<file path="config.mk">
export PLATFORM = asap7
export DESIGN_NAME = bram_port_arbiter_flat
export DESIGN_NICKNAME = d
export VERILOG_FILES = /design/src/rtl/bram_arb_pkg.sv /design/src/rtl/bram_port_arbiter_if.sv /design/src/rtl/bram_arb_rdpipe.sv /design/src/rtl/bram_port_arbiter.sv /design/src/flat_wrapper.sv
export SDC_FILE = /design/constraint.sdc
export NUM_CORES = 1
export LEC_CHECK = 0
export ABC_AREA = 1
export BUFFER_PORTS_ARGS = -buffer_cell BUFx2_ASAP7_75t_R
export CORE_MARGIN = 1
export CORE_UTILIZATION = 43
export CORNER = BC
export DETAILED_ROUTE_END_ITERATION = 12
export GPL_TIMING_DRIVEN = 0
export MAX_ROUTING_LAYER = M5
export PLACE_DENSITY = 0.82
export SYNTH_ARGS = -nofsm -noshare
export SYNTH_HDL_FRONTEND = slang
export SYNTH_SLANG_ARGS = --single-unit
export TNS_END_PERCENT = 30
</file>
<file path="constraint.sdc">
# times in ps, capacitances in fF
create_clock -name clk -period 185 [get_ports clk]
set_clock_uncertainty 20 [all_clocks]
set_input_delay 9.25 -clock clk [delete_from_list [all_inputs] [get_ports clk]]
set_output_delay 9.25 -clock clk [all_outputs]
set_load 10 [all_outputs]
</file>
<file path="src/rtl/bram_arb_pkg.sv">
// Shared types and helpers for the two-client BRAM port arbiter.
package bram_arb_pkg;

  localparam logic CLIENT0 = 1'b0;
  localparam logic CLIENT1 = 1'b1;

  typedef enum logic [1:0] {
    ST_ARB   = 2'd0,
    ST_LOCK0 = 2'd1,
    ST_LOCK1 = 2'd2
  } state_t;

  // One in-flight read: valid bit plus the client that issued it.
  typedef struct packed {
    logic vld;
    logic owner;
  } rd_tag_t;

  // Round-robin pick between two requesters; returns the grant one-hot.
  function automatic logic [1:0] rr_pick(input logic [1:0] valid, input logic prio);
    if (valid == 2'b11) return (prio == CLIENT1) ? 2'b10 : 2'b01;
    return valid;
  endfunction

endpackage

</file>
<file path="src/rtl/bram_port_arbiter_if.sv">
// Client-side request/response bundle of the BRAM port arbiter.
interface bram_port_arbiter_if #(
  parameter int unsigned ADDR_W = 10,
  parameter int unsigned DATA_W = 4
);
  logic              valid;
  logic              ready;
  logic              we;
  logic              lock;
  logic [ADDR_W-1:0] addr;
  logic [DATA_W-1:0] wdata;
  logic              rvalid;
  logic [DATA_W-1:0] rdata;

  modport master (output valid, we, lock, addr, wdata, input ready, rvalid, rdata);
  modport slave  (input valid, we, lock, addr, wdata, output ready, rvalid, rdata);
endinterface

</file>
<file path="src/rtl/bram_arb_rdpipe.sv">
// Tracks in-flight reads for READ_LAT cycles and routes BRAM read data to the issuing client.
module bram_arb_rdpipe
  import bram_arb_pkg::*;
#(
  parameter int unsigned DATA_W   = 4,
  parameter int unsigned READ_LAT = 1
) (
  input  logic              clk,
  input  logic              rst_n,
  input  logic              issue_rd,
  input  logic              issue_owner,
  input  logic [DATA_W-1:0] bram_rdata,
  output logic              busy_c,
  output logic              rvalid0,
  output logic [DATA_W-1:0] rdata0,
  output logic              rvalid1,
  output logic [DATA_W-1:0] rdata1
);

  rd_tag_t [READ_LAT-1:0] pipe_q;
  rd_tag_t                tag_in;
  rd_tag_t                tail;

  always_comb begin
    tag_in.vld   = issue_rd;
    tag_in.owner = issue_owner;
  end

  generate
    if (READ_LAT == 1) begin : g_lat1
      always_ff @(posedge clk or negedge rst_n) begin
        if (!rst_n) pipe_q <= '0;
        else        pipe_q[0] <= tag_in;
      end
    end else begin : g_latn
      always_ff @(posedge clk or negedge rst_n) begin
        if (!rst_n) pipe_q <= '0;
        else        pipe_q <= {pipe_q[READ_LAT-2:0], tag_in};
      end
    end
  endgenerate

  always_comb begin
    busy_c = 1'b0;
    for (int i = 0; i < int'(READ_LAT); i++) busy_c = busy_c | pipe_q[i].vld;
  end

  assign tail = pipe_q[READ_LAT-1];

  // Extra output stage: data is sampled the cycle the BRAM presents it.
  always_ff @(posedge clk or negedge rst_n) begin
    if (!rst_n) begin
      rvalid0 <= 1'b0;
      rvalid1 <= 1'b0;
      rdata0  <= '0;
      rdata1  <= '0;
    end else begin
      rvalid0 <= tail.vld && (tail.owner == CLIENT0);
      rvalid1 <= tail.vld && (tail.owner == CLIENT1);
      if (tail.vld && (tail.owner == CLIENT0)) rdata0 <= bram_rdata;
      if (tail.vld && (tail.owner == CLIENT1)) rdata1 <= bram_rdata;
    end
  end

endmodule

</file>
<file path="src/rtl/bram_port_arbiter.sv">
// Shares one BRAM port between two valid/ready clients with round-robin and bounded lock.
module bram_port_arbiter
  import bram_arb_pkg::*;
#(
  parameter int unsigned ADDR_W   = 10,
  parameter int unsigned DATA_W   = 4,
  parameter int unsigned READ_LAT = 1,
  parameter int unsigned LOCK_MAX = 8
) (
  input  logic                  clk,
  input  logic                  rst_n,
  bram_port_arbiter_if.slave    c0,
  bram_port_arbiter_if.slave    c1,
  output logic [ADDR_W-1:0]     bram_addr,
  output logic [DATA_W-1:0]     bram_wdata,
  output logic                  bram_we,
  output logic                  bram_clken,
  input  logic [DATA_W-1:0]     bram_rdata
);

  localparam int unsigned      CNT_W    = 8;
  localparam logic [CNT_W-1:0] CNT_LAST = CNT_W'(LOCK_MAX - 1);

  state_t           state_q, state_d;
  logic             prio_q, prio_d;
  logic [CNT_W-1:0] cnt_q, cnt_d;
  logic [1:0]       valid, lock, gnt;
  logic             owner;
  logic             gnt_we;
  logic             rd_busy_c;

  assign valid = {c1.valid, c0.valid};
  assign lock  = {c1.lock, c0.lock};

  always_ff @(posedge clk or negedge rst_n) begin
    if (!rst_n) begin
      state_q <= ST_ARB;
      prio_q  <= CLIENT0;
      cnt_q   <= '0;
    end else begin
      state_q <= state_d;
      prio_q  <= prio_d;
      cnt_q   <= cnt_d;
    end
  end

  always_comb begin
    state_d = state_q;
    prio_d  = prio_q;
    cnt_d   = cnt_q;
    gnt     = 2'b00;
    owner   = CLIENT0;
    unique case (state_q)
      ST_ARB: begin
        gnt = rr_pick(valid, prio_q);
        if (valid == 2'b11) prio_d = gnt[0] ? CLIENT1 : CLIENT0;
        if ((LOCK_MAX > 1) && ((gnt & lock) != 2'b00)) begin
          state_d = gnt[1] ? ST_LOCK1 : ST_LOCK0;
          cnt_d   = CNT_W'(1);
        end
      end
      ST_LOCK0, ST_LOCK1: begin
        owner      = (state_q == ST_LOCK1) ? CLIENT1 : CLIENT0;
        gnt[owner] = valid[owner];
        // Idle owner, dropped lock or exhausted budget all hand the port back.
        if (!valid[owner] || !lock[owner] || (cnt_q >= CNT_LAST)) begin
          state_d = ST_ARB;
          prio_d  = ~owner;
          cnt_d   = '0;
        end else begin
          cnt_d = cnt_q + CNT_W'(1);
        end
      end
      default: state_d = ST_ARB;
    endcase
    if (!rst_n) gnt = 2'b00;
  end

  always_comb begin
    bram_addr  = '0;
    bram_wdata = '0;
    gnt_we     = 1'b0;
    if (gnt[0]) begin
      bram_addr  = c0.addr;
      bram_wdata = c0.wdata;
      gnt_we     = c0.we;
    end else if (gnt[1]) begin
      bram_addr  = c1.addr;
      bram_wdata = c1.wdata;
      gnt_we     = c1.we;
    end
  end

  assign c0.ready   = gnt[0];
  assign c1.ready   = gnt[1];
  assign bram_we    = gnt_we;
  assign bram_clken = (gnt != 2'b00) || rd_busy_c;

  bram_arb_rdpipe #(
    .DATA_W   (DATA_W),
    .READ_LAT (READ_LAT)
  ) u_rdpipe (
    .clk         (clk),
    .rst_n       (rst_n),
    .issue_rd    ((gnt != 2'b00) && !gnt_we),
    .issue_owner (gnt[1]),
    .bram_rdata  (bram_rdata),
    .busy_c      (rd_busy_c),
    .rvalid0     (c0.rvalid),
    .rdata0      (c0.rdata),
    .rvalid1     (c1.rvalid),
    .rdata1      (c1.rdata)
  );

endmodule

</file>
<file path="src/flat_wrapper.sv">
// flat-port wrapper written by rule: the top's interface ports become plain ports
module bram_port_arbiter_flat import bram_arb_pkg::*;
#(
  parameter int unsigned ADDR_W   = 10,
  parameter int unsigned DATA_W   = 4,
  parameter int unsigned READ_LAT = 1,
  parameter int unsigned LOCK_MAX = 8
)
  (clk, rst_n, bram_addr, bram_wdata, bram_we, bram_clken, bram_rdata, c0_valid, c0_we, c0_lock, c0_addr, c0_wdata, c0_ready, c0_rvalid, c0_rdata, c1_valid, c1_we, c1_lock, c1_addr, c1_wdata, c1_ready, c1_rvalid, c1_rdata);
  bram_port_arbiter_if #(.ADDR_W(ADDR_W), .DATA_W(DATA_W)) c0_i ();
  bram_port_arbiter_if #(.ADDR_W(ADDR_W), .DATA_W(DATA_W)) c1_i ();
  input  logic clk;
  input  logic rst_n;
  output logic [ADDR_W-1:0] bram_addr;
  output logic [DATA_W-1:0] bram_wdata;
  output logic bram_we;
  output logic bram_clken;
  input  logic [DATA_W-1:0] bram_rdata;
  input wire logic [$bits(c0_i.valid)-1:0] c0_valid;
  input wire logic [$bits(c0_i.we)-1:0] c0_we;
  input wire logic [$bits(c0_i.lock)-1:0] c0_lock;
  input wire logic [$bits(c0_i.addr)-1:0] c0_addr;
  input wire logic [$bits(c0_i.wdata)-1:0] c0_wdata;
  output wire logic [$bits(c0_i.ready)-1:0] c0_ready;
  output wire logic [$bits(c0_i.rvalid)-1:0] c0_rvalid;
  output wire logic [$bits(c0_i.rdata)-1:0] c0_rdata;
  input wire logic [$bits(c1_i.valid)-1:0] c1_valid;
  input wire logic [$bits(c1_i.we)-1:0] c1_we;
  input wire logic [$bits(c1_i.lock)-1:0] c1_lock;
  input wire logic [$bits(c1_i.addr)-1:0] c1_addr;
  input wire logic [$bits(c1_i.wdata)-1:0] c1_wdata;
  output wire logic [$bits(c1_i.ready)-1:0] c1_ready;
  output wire logic [$bits(c1_i.rvalid)-1:0] c1_rvalid;
  output wire logic [$bits(c1_i.rdata)-1:0] c1_rdata;
  assign c0_i.valid = c0_valid;
  assign c0_i.we = c0_we;
  assign c0_i.lock = c0_lock;
  assign c0_i.addr = c0_addr;
  assign c0_i.wdata = c0_wdata;
  assign c0_ready = c0_i.ready;
  assign c0_rvalid = c0_i.rvalid;
  assign c0_rdata = c0_i.rdata;
  assign c1_i.valid = c1_valid;
  assign c1_i.we = c1_we;
  assign c1_i.lock = c1_lock;
  assign c1_i.addr = c1_addr;
  assign c1_i.wdata = c1_wdata;
  assign c1_ready = c1_i.ready;
  assign c1_rvalid = c1_i.rvalid;
  assign c1_rdata = c1_i.rdata;
  bram_port_arbiter #(.ADDR_W(ADDR_W), .DATA_W(DATA_W), .READ_LAT(READ_LAT), .LOCK_MAX(LOCK_MAX)) u_core (.clk(clk), .rst_n(rst_n), .c0(c0_i), .c1(c1_i), .bram_addr(bram_addr), .bram_wdata(bram_wdata), .bram_we(bram_we), .bram_clken(bram_clken), .bram_rdata(bram_rdata));
endmodule
</file>
==> run summary, run 1 <==
GP Congestion -> 0.577
Least-Margin Pin Slew -> 58.0 ps
Placed Instances -> 284
FF-to-FF path depth -> 9
Post-synth top flop -> DFFASRHQNx1
vias in the first global route -> 1,830
DR WL M3 -> 264 um
Initial Util -> 0.441
footprint of the multi-input gates -> 10.7 sq um
largest net degree at the start of global routing -> 19
internal power -> 0.000655 W
Cell Pwr Density -> 41,700 nW/um^2
Root Driver -> BUFx2
Worst setup EP type -> output port
Tot Pwr -> 0.00132 W
DRC viols -> 0
Yosys cell types -> 22
vias post-DR -> 1,846
most area-consuming cells after synthesis -> DFFASRHQNx1 (37%), AO21x1 (13%), NAND2x1 (7.5%), NOR2x1 (7.5%), AND3x1 (7.0%)
row count -> 24
fraction of layout cells with a size suffix above 1 -> 0.539
Synth Register Bits -> 18
Psw -> 0.000667 W
clock buffer depth -> 2
Final TNS setup -> -893 ps
# nets final -> 323
HPWL Detailed -> 324 um
status -> finished, violations left
fin. max-slew vios -> 0
Die Ht -> 8.59 um
CTS tree -> done
Hold Crit Start -> c1_valid
Worst Path Required -> 156 ps
FMAX -> 4.22 GHz
Routed Antenna Nets -> 0
combinational power share -> 0.731
Port Buffers -> 67
Worst Hold Depth -> 5
most common cell in the synthesized netlist -> AO21x1
total gr overflow -> 0
CP startpoint kind -> register
Cell Count, Final, Fillers Out -> 330
Die Wd -> 8.59 um
Worst-Skew Late Latency -> 33 ps
Reg area -> 6.82 sq um
slowest CP cell -> DFFASRHQNx1
synthesized cell area -> 18.7 sq um
Leakage -> 19.0 nW
Routed WL -> 503 um
RSZ-0062 raised after global routing -> true
clock sink count -> 18
sequential-to-total area share from yosys stat -> 0.366
average size of a mapped cell -> 0.123 sq um
Core Box Area -> 42.3 sq um
Crit Path Class -> reg2out
CP max FO -> 5
Ports -> 68
RR Endpoint -> u_core.state_q[0]$_DFFE_PN0P_
number of buffers created by CTS -> 3
switching share of power -> 0.505
DRT Pass-1 Iters -> 3
Worst-path clk slew -> 23 ps
# fillers -> 217
die area -> 73.7 sq um
Initial DRC Count -> 23
n_diodes -> 0
Yosys top cell area share -> 0.366
Seq pwr share -> 0.199
MaxCap Viol Count -> 0
crit path DAT -> 208 ps
r2r setup slk -> -6 ps
wire length on M2 -> 160 um
slowest stage delay, CP -> 45 ps
Crit path top cell by count -> BUFx6f
Total Routing Usage GR -> 0.111
reg2reg start -> u_core.state_q[0]$_DFFE_PN0P_
Hold WC Path Type -> in2reg
slew margin rel. -> 0.819
Clock power frac -> 0.070
PnR worst setup slack -> -51.9 ps
Synth warnings -> 1
crit share post-route -> 1.28
final hold vios -> 0
synth cell count leaders -> AO21x1 (27), INVx1 (20), DFFASRHQNx1 (18)
synthesized instance count -> 152
Min-Delay Endpoint -> u_core.prio_q$_DFFE_PN0P_
htree depth -> 1
final setup violation count -> 24
DR WL/cell -> 1.52 um
min cycle time layout -> 237 ps
violated checks -> setup timing
FFs w/ async S/R, synth -> 1.00
VDD IR max -> 0.00678 V
first-pass GRT wire length -> 824 um
area leader, netlist -> DFFASRHQNx1
CP Cell Sequence -> BUFx6f -> AND2x4 -> AND2x4 -> OAI21x1 -> INVx2 -> BUFx6f -> AO21x1 -> BUFx6f
M4 WL -> 32 um
P&R area growth vs syn -> 69.7%
vias per cell -> 5.59
[kinds of logic after synthesis]
| group | share of synthesized area |
|---|---|
| DFF | 0.366 |
| buffers and inverters | 0.0898 |
| and+or+nand+nor | 0.311 |
| xor gates and xnor gates | 0.0172 |
| AOI/OAI and AO/OA | 0.214 |
| other | 0.00234 |
[flip-flops by register name (all words and copies together), names as in the netlist]
register,cells
u_core.u_rdpipe.busy_c,1
u_core.state_q,2
u_core.prio_q,1
u_core.u_rdpipe.pipe_q,1
u_core.u_rdpipe.rvalid1,1
u_core.cnt_q,3
u_core.u_rdpipe.rvalid0,1
u_core.u_rdpipe.rdata1,4
u_core.u_rdpipe.rdata0,4
[power by group through the flow]
stage	Sequential [W]	Clock, W	Combinational [W]
2_1_floorplan	0.000274	0	0.000634
3_3_place_gp	0.000280	0	0.000756
3_5_place_dp	0.000281	0	0.000762
4_1_cts	0.000262	0.0000927	0.000946
5_1_grt	0.000267	0.0000972	0.000993
6_report	0.000263	0.0000920	0.000966
[repair_timing]
item | CTS | global route
pin swaps | 17 | 5
cloned | 1 | 0
endpoints found under the hold margin | 33 | 0
endpoints found under the setup margin | 26 | 25
hold buffers | 29 | 0
setup buffers | 10 | 2
resized for setup | 70 | 3
[layer usage]
layer | share of wire | GRT usage
M5 | 0.089 | 0.0483
M4 | 0.064 | 0.0225
M2 | 0.32 | 0.153
M6 | 0 | -
M3 | 0.52 | 0.189
M7 | 0 | -
[cell usage in the layout, fill, tap and decap left out, types with 9 or more instances in the layout]
cell type    count
BUFx2           83
AO21x1          18
BUFx3           10
DFFASRHQNx1     18
BUFx6f          23
NOR2x1          15
AND3x1          14
AO21x2           9
INVx1           16
TIEHIx1         18
NAND2x1         13
[area by class of cell]
cell class	instances	area share
multi-input cells	103	0.339
repair buffers	109	0.305
flip-flops and latches	18	0.215
well taps	48	0.0442
inverters	25	0.0424
tie cells	18	0.0249
plain buffers	5	0.0166
clock buffers	4	0.0124
[worst max-delay path: cells and delay by family (launching register included)]
family	cells	cell delay, ps
AO/OA/AOI/OAI	2	32
AND/OR/NAND/NOR	2	29
buffers and inverters	4	65
flip-flops	1	45
[how the worst max path moves through the flow]
stage / end / slack, ps / cells after the start / from
floorplan: u_core.u_rdpipe.busy_c$_DFF_PN0_ / -35 / 7 / u_core.state_q[0]$_DFFE_PN0P_
global placement: bram_addr[3] / -41 / 6 / u_core.state_q[0]$_DFFE_PN0P_
detailed placement: bram_addr[0] / -40 / 7 / u_core.state_q[0]$_DFFE_PN0P_
CTS: bram_addr[0] / -48 / 8 / u_core.state_q[1]$_DFFE_PN0P_
global route: bram_addr[1] / -59 / 8 / u_core.state_q[0]$_DFFE_PN0P_
finish: bram_wdata[0] / -52 / 8 / u_core.state_q[0]$_DFFE_PN0P_
[stage by stage]
step                      hold slack, ps  instance area (sq um)   util  worst slack [ps]
after floorplan                    -27.7                   19.6      -             -34.5
after global placement             -1.33                   25.9  0.611             -41.1
after detailed placement           -1.53                   25.9  0.611             -40.1
after CTS                          0.718                   31.4  0.741             -47.6
after global routing               0.321                   31.7  0.748             -58.7
final                               1.21                   31.7  0.748             -51.9
(Power assumes the default switching activity.)
==> inputs of run 2 (changes only) <==
Settings changed: PLACE_DENSITY 0.82 to 0.77.
==> run summary, run 2 (synthesis results as in run 1) <==
status -> finished, violations left
violated checks -> setup timing
Tot Pwr -> 0.00133 W
commonest non-fill, non-tap cell in the layout -> BUFx2
VDD IR max -> 0.00798 V
Worst setup EP type -> output port
Ports -> 68
Root Driver -> BUFx2
final core utilization -> 0.761
Least-Margin Pin Slew -> 60.9 ps
Initial DRC Count -> 21
number of buffers created by CTS -> 3
RSZ-0062 raised after global routing -> true
Hold WC Path Type -> in2async
Top Registers -> u_core.u_rdpipe.rdata0 (4), u_core.u_rdpipe.rdata1 (4), u_core.cnt_q (3)
clock buffer depth -> 2
first-pass GRT wire length -> 768 um
Total Routing Usage GR -> 0.105
PnR worst setup slack -> -54.1 ps
Routed Antenna Nets -> 0
CTS tree -> done
DR WL M3 -> 234 um
vias post-DR -> 1,819
final hold vios -> 0
min cycle time layout -> 239 ps
Worst Setup SP -> u_core.state_q[1]$_DFFE_PN0P_
Leakage -> 19.5 nW
Routed WL -> 496 um
Die Wd -> 8.59 um
reg2reg start -> u_core.state_q[0]$_DFFE_PN0P_
slew margin rel. -> 0.810
n_diodes -> 0
clock sink count -> 18
CP max FO -> 6
crit path DAT -> 210 ps
DR WL/cell -> 1.48 um
Worst Path Required -> 156 ps
Port Buffers -> 67
M4 WL -> 60 um
Die Ht -> 8.59 um
DRT Pass-1 Iters -> 4
final setup violation count -> 25
crit share post-route -> 1.29
FMAX -> 4.18 GHz
htree depth -> 1
largest net degree at the start of global routing -> 19
P&R area growth vs syn -> 72.6%
# nets final -> 328
vias per cell -> 5.43
Core Box Area -> 42.3 sq um
row count -> 24
HPWL Detailed -> 332 um
fraction of layout cells with a size suffix above 1 -> 0.544
Initial Util -> 0.441
Crit Path Class -> reg2out
wire length on M2 -> 172 um
die area -> 73.7 sq um
MaxCap Viol Count -> 0
total gr overflow -> 0
CP startpoint kind -> register
DRC viols -> 0
Cell Pwr Density -> 41,500 nW/um^2
Worst-path clk slew -> 23 ps
vias in the first global route -> 1,722
Worst-Skew Late Latency -> 33 ps
most frequent cells in the layout -> BUFx2 (85), BUFx6f (23), AO21x1 (18), DFFASRHQNx1 (18), TIEHIx1 (18)
fin. max-slew vios -> 0
GP Congestion -> 0.642
## run 2: cell types whose count changed in the layout (fill, tap and decap cells not counted), sizes merged
cell / change
BUF: +5
## run 2: cell type report
cell class | count | area (sq um)
Sequential cell | 18 | 6.82
Inverter | 25 | 1.36
Clock buffer | 4 | 0.394
Timing Repair Buffer | 114 | 10.2
Buffer | 5 | 0.525
Tap cell | 48 | 1.40
Fill cell | 202 | 10.1
Tie cell | 18 | 0.787
Multi-Input combinational cell | 103 | 10.7
## run 2: power by group
group	total (W)	leakage, nW	internal (W)	switching, W
logic	0.000981	17.2	0.000404	0.000577
clock network	0.0000917	0.283	0.0000462	0.0000455
registers	0.000262	1.99	0.000219	0.0000435
## run 2: through the flow
step,area (sq um),TNS [ps],setup slack [ps],hold WS (ps),cells
3_3_place_gp,25.9,-684,-42.3,-1.63,284
2_1_floorplan,19.6,-383,-34.5,-27.7,169
3_5_place_dp,25.9,-684,-41.7,-1.78,284
4_1_cts,31.3,-887,-55.8,0.864,328
6_report,32.2,-943,-54.1,1.05,335
5_1_grt,32.2,-1105,-61.6,1.25,335
## run 2: per-layer routing
metal | vias to the layer above | global-route usage | part of all wire
M5 | 0 | 0.0368 | 0.056
M7 | - | - | 0
M6 | 0 | - | 0
M4 | 41 | 0.0340 | 0.12
M1 | 738 | - | -
M3 | 127 | 0.155 | 0.47
M2 | 913 | 0.168 | 0.35
## run 2: path summary, 6_finish.rpt
check / to / slack [ps] / cells past startpoint
min in group clk: u_core.prio_q$_DFFE_PN0P_ / 2 / 6
max: bram_addr[5] / -54 / 9
max reg2reg: u_core.u_rdpipe.busy_c$_DFF_PN0_ / -21 / 9
min reg2reg: u_core.u_rdpipe.rvalid1$_DFF_PN0_ / 33 / 1
min: u_core.cnt_q[2]$_DFFE_PN0P_ / 1 / 4
max in group asynchronous: u_core.state_q[1]$_DFFE_PN0P_ / 125 / 4
## run 2: timing repair
item | 4_1_cts | 5_1_grt
hold buffers | 31 | 0
setup buffers | 8 | 6
setup endpoints to repair | 26 | 26
gates cloned | 1 | 1
gates resized for setup | 71 | 6
endpoints found under the hold margin | 33 | 0
pin swaps | 13 | 7
## run 2: critical path, cell delays in order, from the launching register on
cell         delay (ps)
DFFASRHQNx1          45
BUFx6f               17
INVx6                 9
NAND3x2              13
INVx2                 7
OAI21x1              14
INVx2                15
BUFx6f               18
AO21x2               18
BUFx6f               16
==> inputs of run 3 (changes only) <==
Settings changed: BUFFER_PORTS_ARGS -buffer_cell BUFx2_ASAP7_75t_R to unset, CELL_PAD_IN_SITES_DETAIL_PLACEMENT set to 1, CELL_PAD_IN_SITES_GLOBAL_PLACEMENT set to 2, CORE_UTILIZATION 43 to 32, DONT_BUFFER_PORTS set to 1, PLACE_DENSITY 0.77 to unset, PLACE_DENSITY_LB_ADDON set to 0.1.
==> run summary, run 3 (synthesis results as in run 1) <==
Hold WS -> -65.9 ps
DR WL/cell -> 1.69 um
slew margin rel. -> 0.750
Port Buffers -> 0
Leakage -> 14.6 nW
CTS tree -> done
slowest CP cell -> DFFASRHQNx1
clock buffer depth -> 2
min cycle time layout -> 238 ps
clock sink count -> 18
Hold WC Path Type -> in2async
Worst setup EP type -> output port
crit share post-route -> 1.29
CP startpoint kind -> register
r2r setup slk -> -29 ps
Worst-path clk slew -> 25 ps
Crit path top cell by count -> BUFx6f
Least-Margin Pin Slew -> 79.8 ps
number of buffers created by CTS -> 3
slowest stage delay, CP -> 45 ps
DR WL M3 -> 220 um
final setup violation count -> 25
design area -> 26.3 sq um
GP Congestion -> 0.611
MaxCap Viol Count -> 0
reg2reg start -> u_core.state_q[0]$_DFFE_PN0P_
VDD IR max -> 0.00594 V
n_diodes -> 0
M4 WL -> 43 um
FF-to-FF path depth -> 8
HPWL Detailed -> 345 um
CP max FO -> 7
Root Driver -> BUFx2
commonest non-fill, non-tap cell in the layout -> BUFx2
violated checks -> hold timing, setup timing
DR top layer -> M5
Routed Antenna Nets -> 0
total gr overflow -> 0
Worst Path Required -> 156 ps
RR Endpoint -> u_core.u_rdpipe.busy_c$_DFF_PN0_
vias post-DR -> 1,578
first-pass GRT wire length -> 734 um
fraction of layout cells with a size suffix above 1 -> 0.419
Initial DRC Count -> 34
hold_buf cts -> 33
RSZ-0062 raised after global routing -> true
wire length on M2 -> 174 um
largest net degree at the start of global routing -> 21
Ports -> 68
Tot Pwr -> 0.00122 W
FMAX -> 4.20 GHz
htree depth -> 1
fin. max-slew vios -> 0
crit path DAT -> 209 ps
most frequent cells in the layout -> BUFx2 (38), INVx1 (19), DFFASRHQNx1 (18), TIEHIx1 (18), NOR2x1 (15)
# fillers -> 396
Die Ht -> 9.64 um
DRT Pass-1 Iters -> 2
Die Wd -> 9.64 um
CP Cell Sequence -> BUFx6f -> BUFx6f -> NAND3x2 -> INVx2 -> OAI21x1 -> INVx2 -> BUFx6f -> AO21x2
Worst-Skew Late Latency -> 34 ps
vias per cell -> 5.72
Total Routing Usage GR -> 0.0827
PnR worst setup slack -> -52.8 ps
row count -> 27
Initial Util -> 0.339
Crit Path Class -> reg2out
P&R area growth vs syn -> 40.7%
final hold vios -> 20
placed instance area -> 21.2 sq um
# nets final -> 263
Routed WL -> 466 um
status -> finished, violations left
die area -> 92.9 sq um
Cell Pwr Density -> 46,300 nW/um^2
Top Registers -> u_core.u_rdpipe.rdata0 (4), u_core.u_rdpipe.rdata1 (4), u_core.cnt_q (3)
vias in the first global route -> 1,682
Core Box Area -> 55.1 sq um
DRC viols -> 0
[run 3: metal layers]
layer	track usage	vias to the layer above
M1	-	608
M2	0.131	844
M3	0.130	94
M4	0.0313	32
M5	0.0170	0
M6	-	0
M7	-	-
[run 3: worst max-delay path by stage]
stage | startpoint | to | cells past startpoint
finish | u_core.state_q[0]$_DFFE_PN0P_ | bram_addr[5] | 8
global route | u_core.state_q[0]$_DFFE_PN0P_ | bram_addr[5] | 8
CTS | u_core.state_q[0]$_DFFE_PN0P_ | bram_addr[3] | 8
detailed placement | u_core.state_q[0]$_DFFE_PN0P_ | u_core.u_rdpipe.busy_c$_DFF_PN0_ | 7
global placement | u_core.state_q[0]$_DFFE_PN0P_ | u_core.u_rdpipe.busy_c$_DFF_PN0_ | 7
floorplan | u_core.state_q[0]$_DFFE_PN0P_ | u_core.u_rdpipe.busy_c$_DFF_PN0_ | 7
[run 3: area by class of cell]
cell class                      instances  area, sq um  area share
Timing Repair Buffer                   49         4.10       0.156
Clock buffer                            4        0.394      0.0150
Buffer                                  5        0.467      0.0178
Multi-Input combinational cell        103         10.8       0.412
Sequential cell                        18         6.82       0.260
Tap cell                               54         1.57      0.0600
Inverter                               25         1.30      0.0494
Tie cell                               18        0.787      0.0300
[run 3: timing repair]
| item | CTS | global route |
|---|---|---|
| setup endpoints to repair | 26 | 25 |
| gates resized for setup | 17 | 3 |
| pin swaps | 17 | 12 |
| setup buffers | 10 | 5 |
| endpoints found under the hold margin | 34 | 20 |
| gates cloned | 1 | 0 |
[run 3: where the power goes]
group / internal (W) / total [W] / switching (W)
combinational: 0.000310 / 0.000859 / 0.000550
sequential: 0.000219 / 0.000262 / 0.0000436
clock: 0.0000463 / 0.0000941 / 0.0000477
[run 3: through the flow]
step | hold WS (ps) | instances | setup WS (ps) | utilization | setup TNS [ps]
final | -65.9 | 276 | -52.8 | 0.476 | -881
after global routing | -67.5 | 276 | -59.9 | 0.476 | -1056
after CTS | -66.2 | 271 | -53.5 | 0.465 | -902
after detailed placement | -27.2 | 223 | -45.8 | 0.384 | -687
after global placement | -27.2 | 223 | -45.6 | 0.384 | -659
after floorplan | -27.7 | 169 | -34.5 | - | -383
[run 3: worst max-delay path, delay by kind of cell (launching register included)]
kind | cells | cell delay, ps
AOI/OAI and AO/OA | 2 | 45
buffers and inverters | 5 | 67
DFF | 1 | 45
and+or+nand+nor | 1 | 11
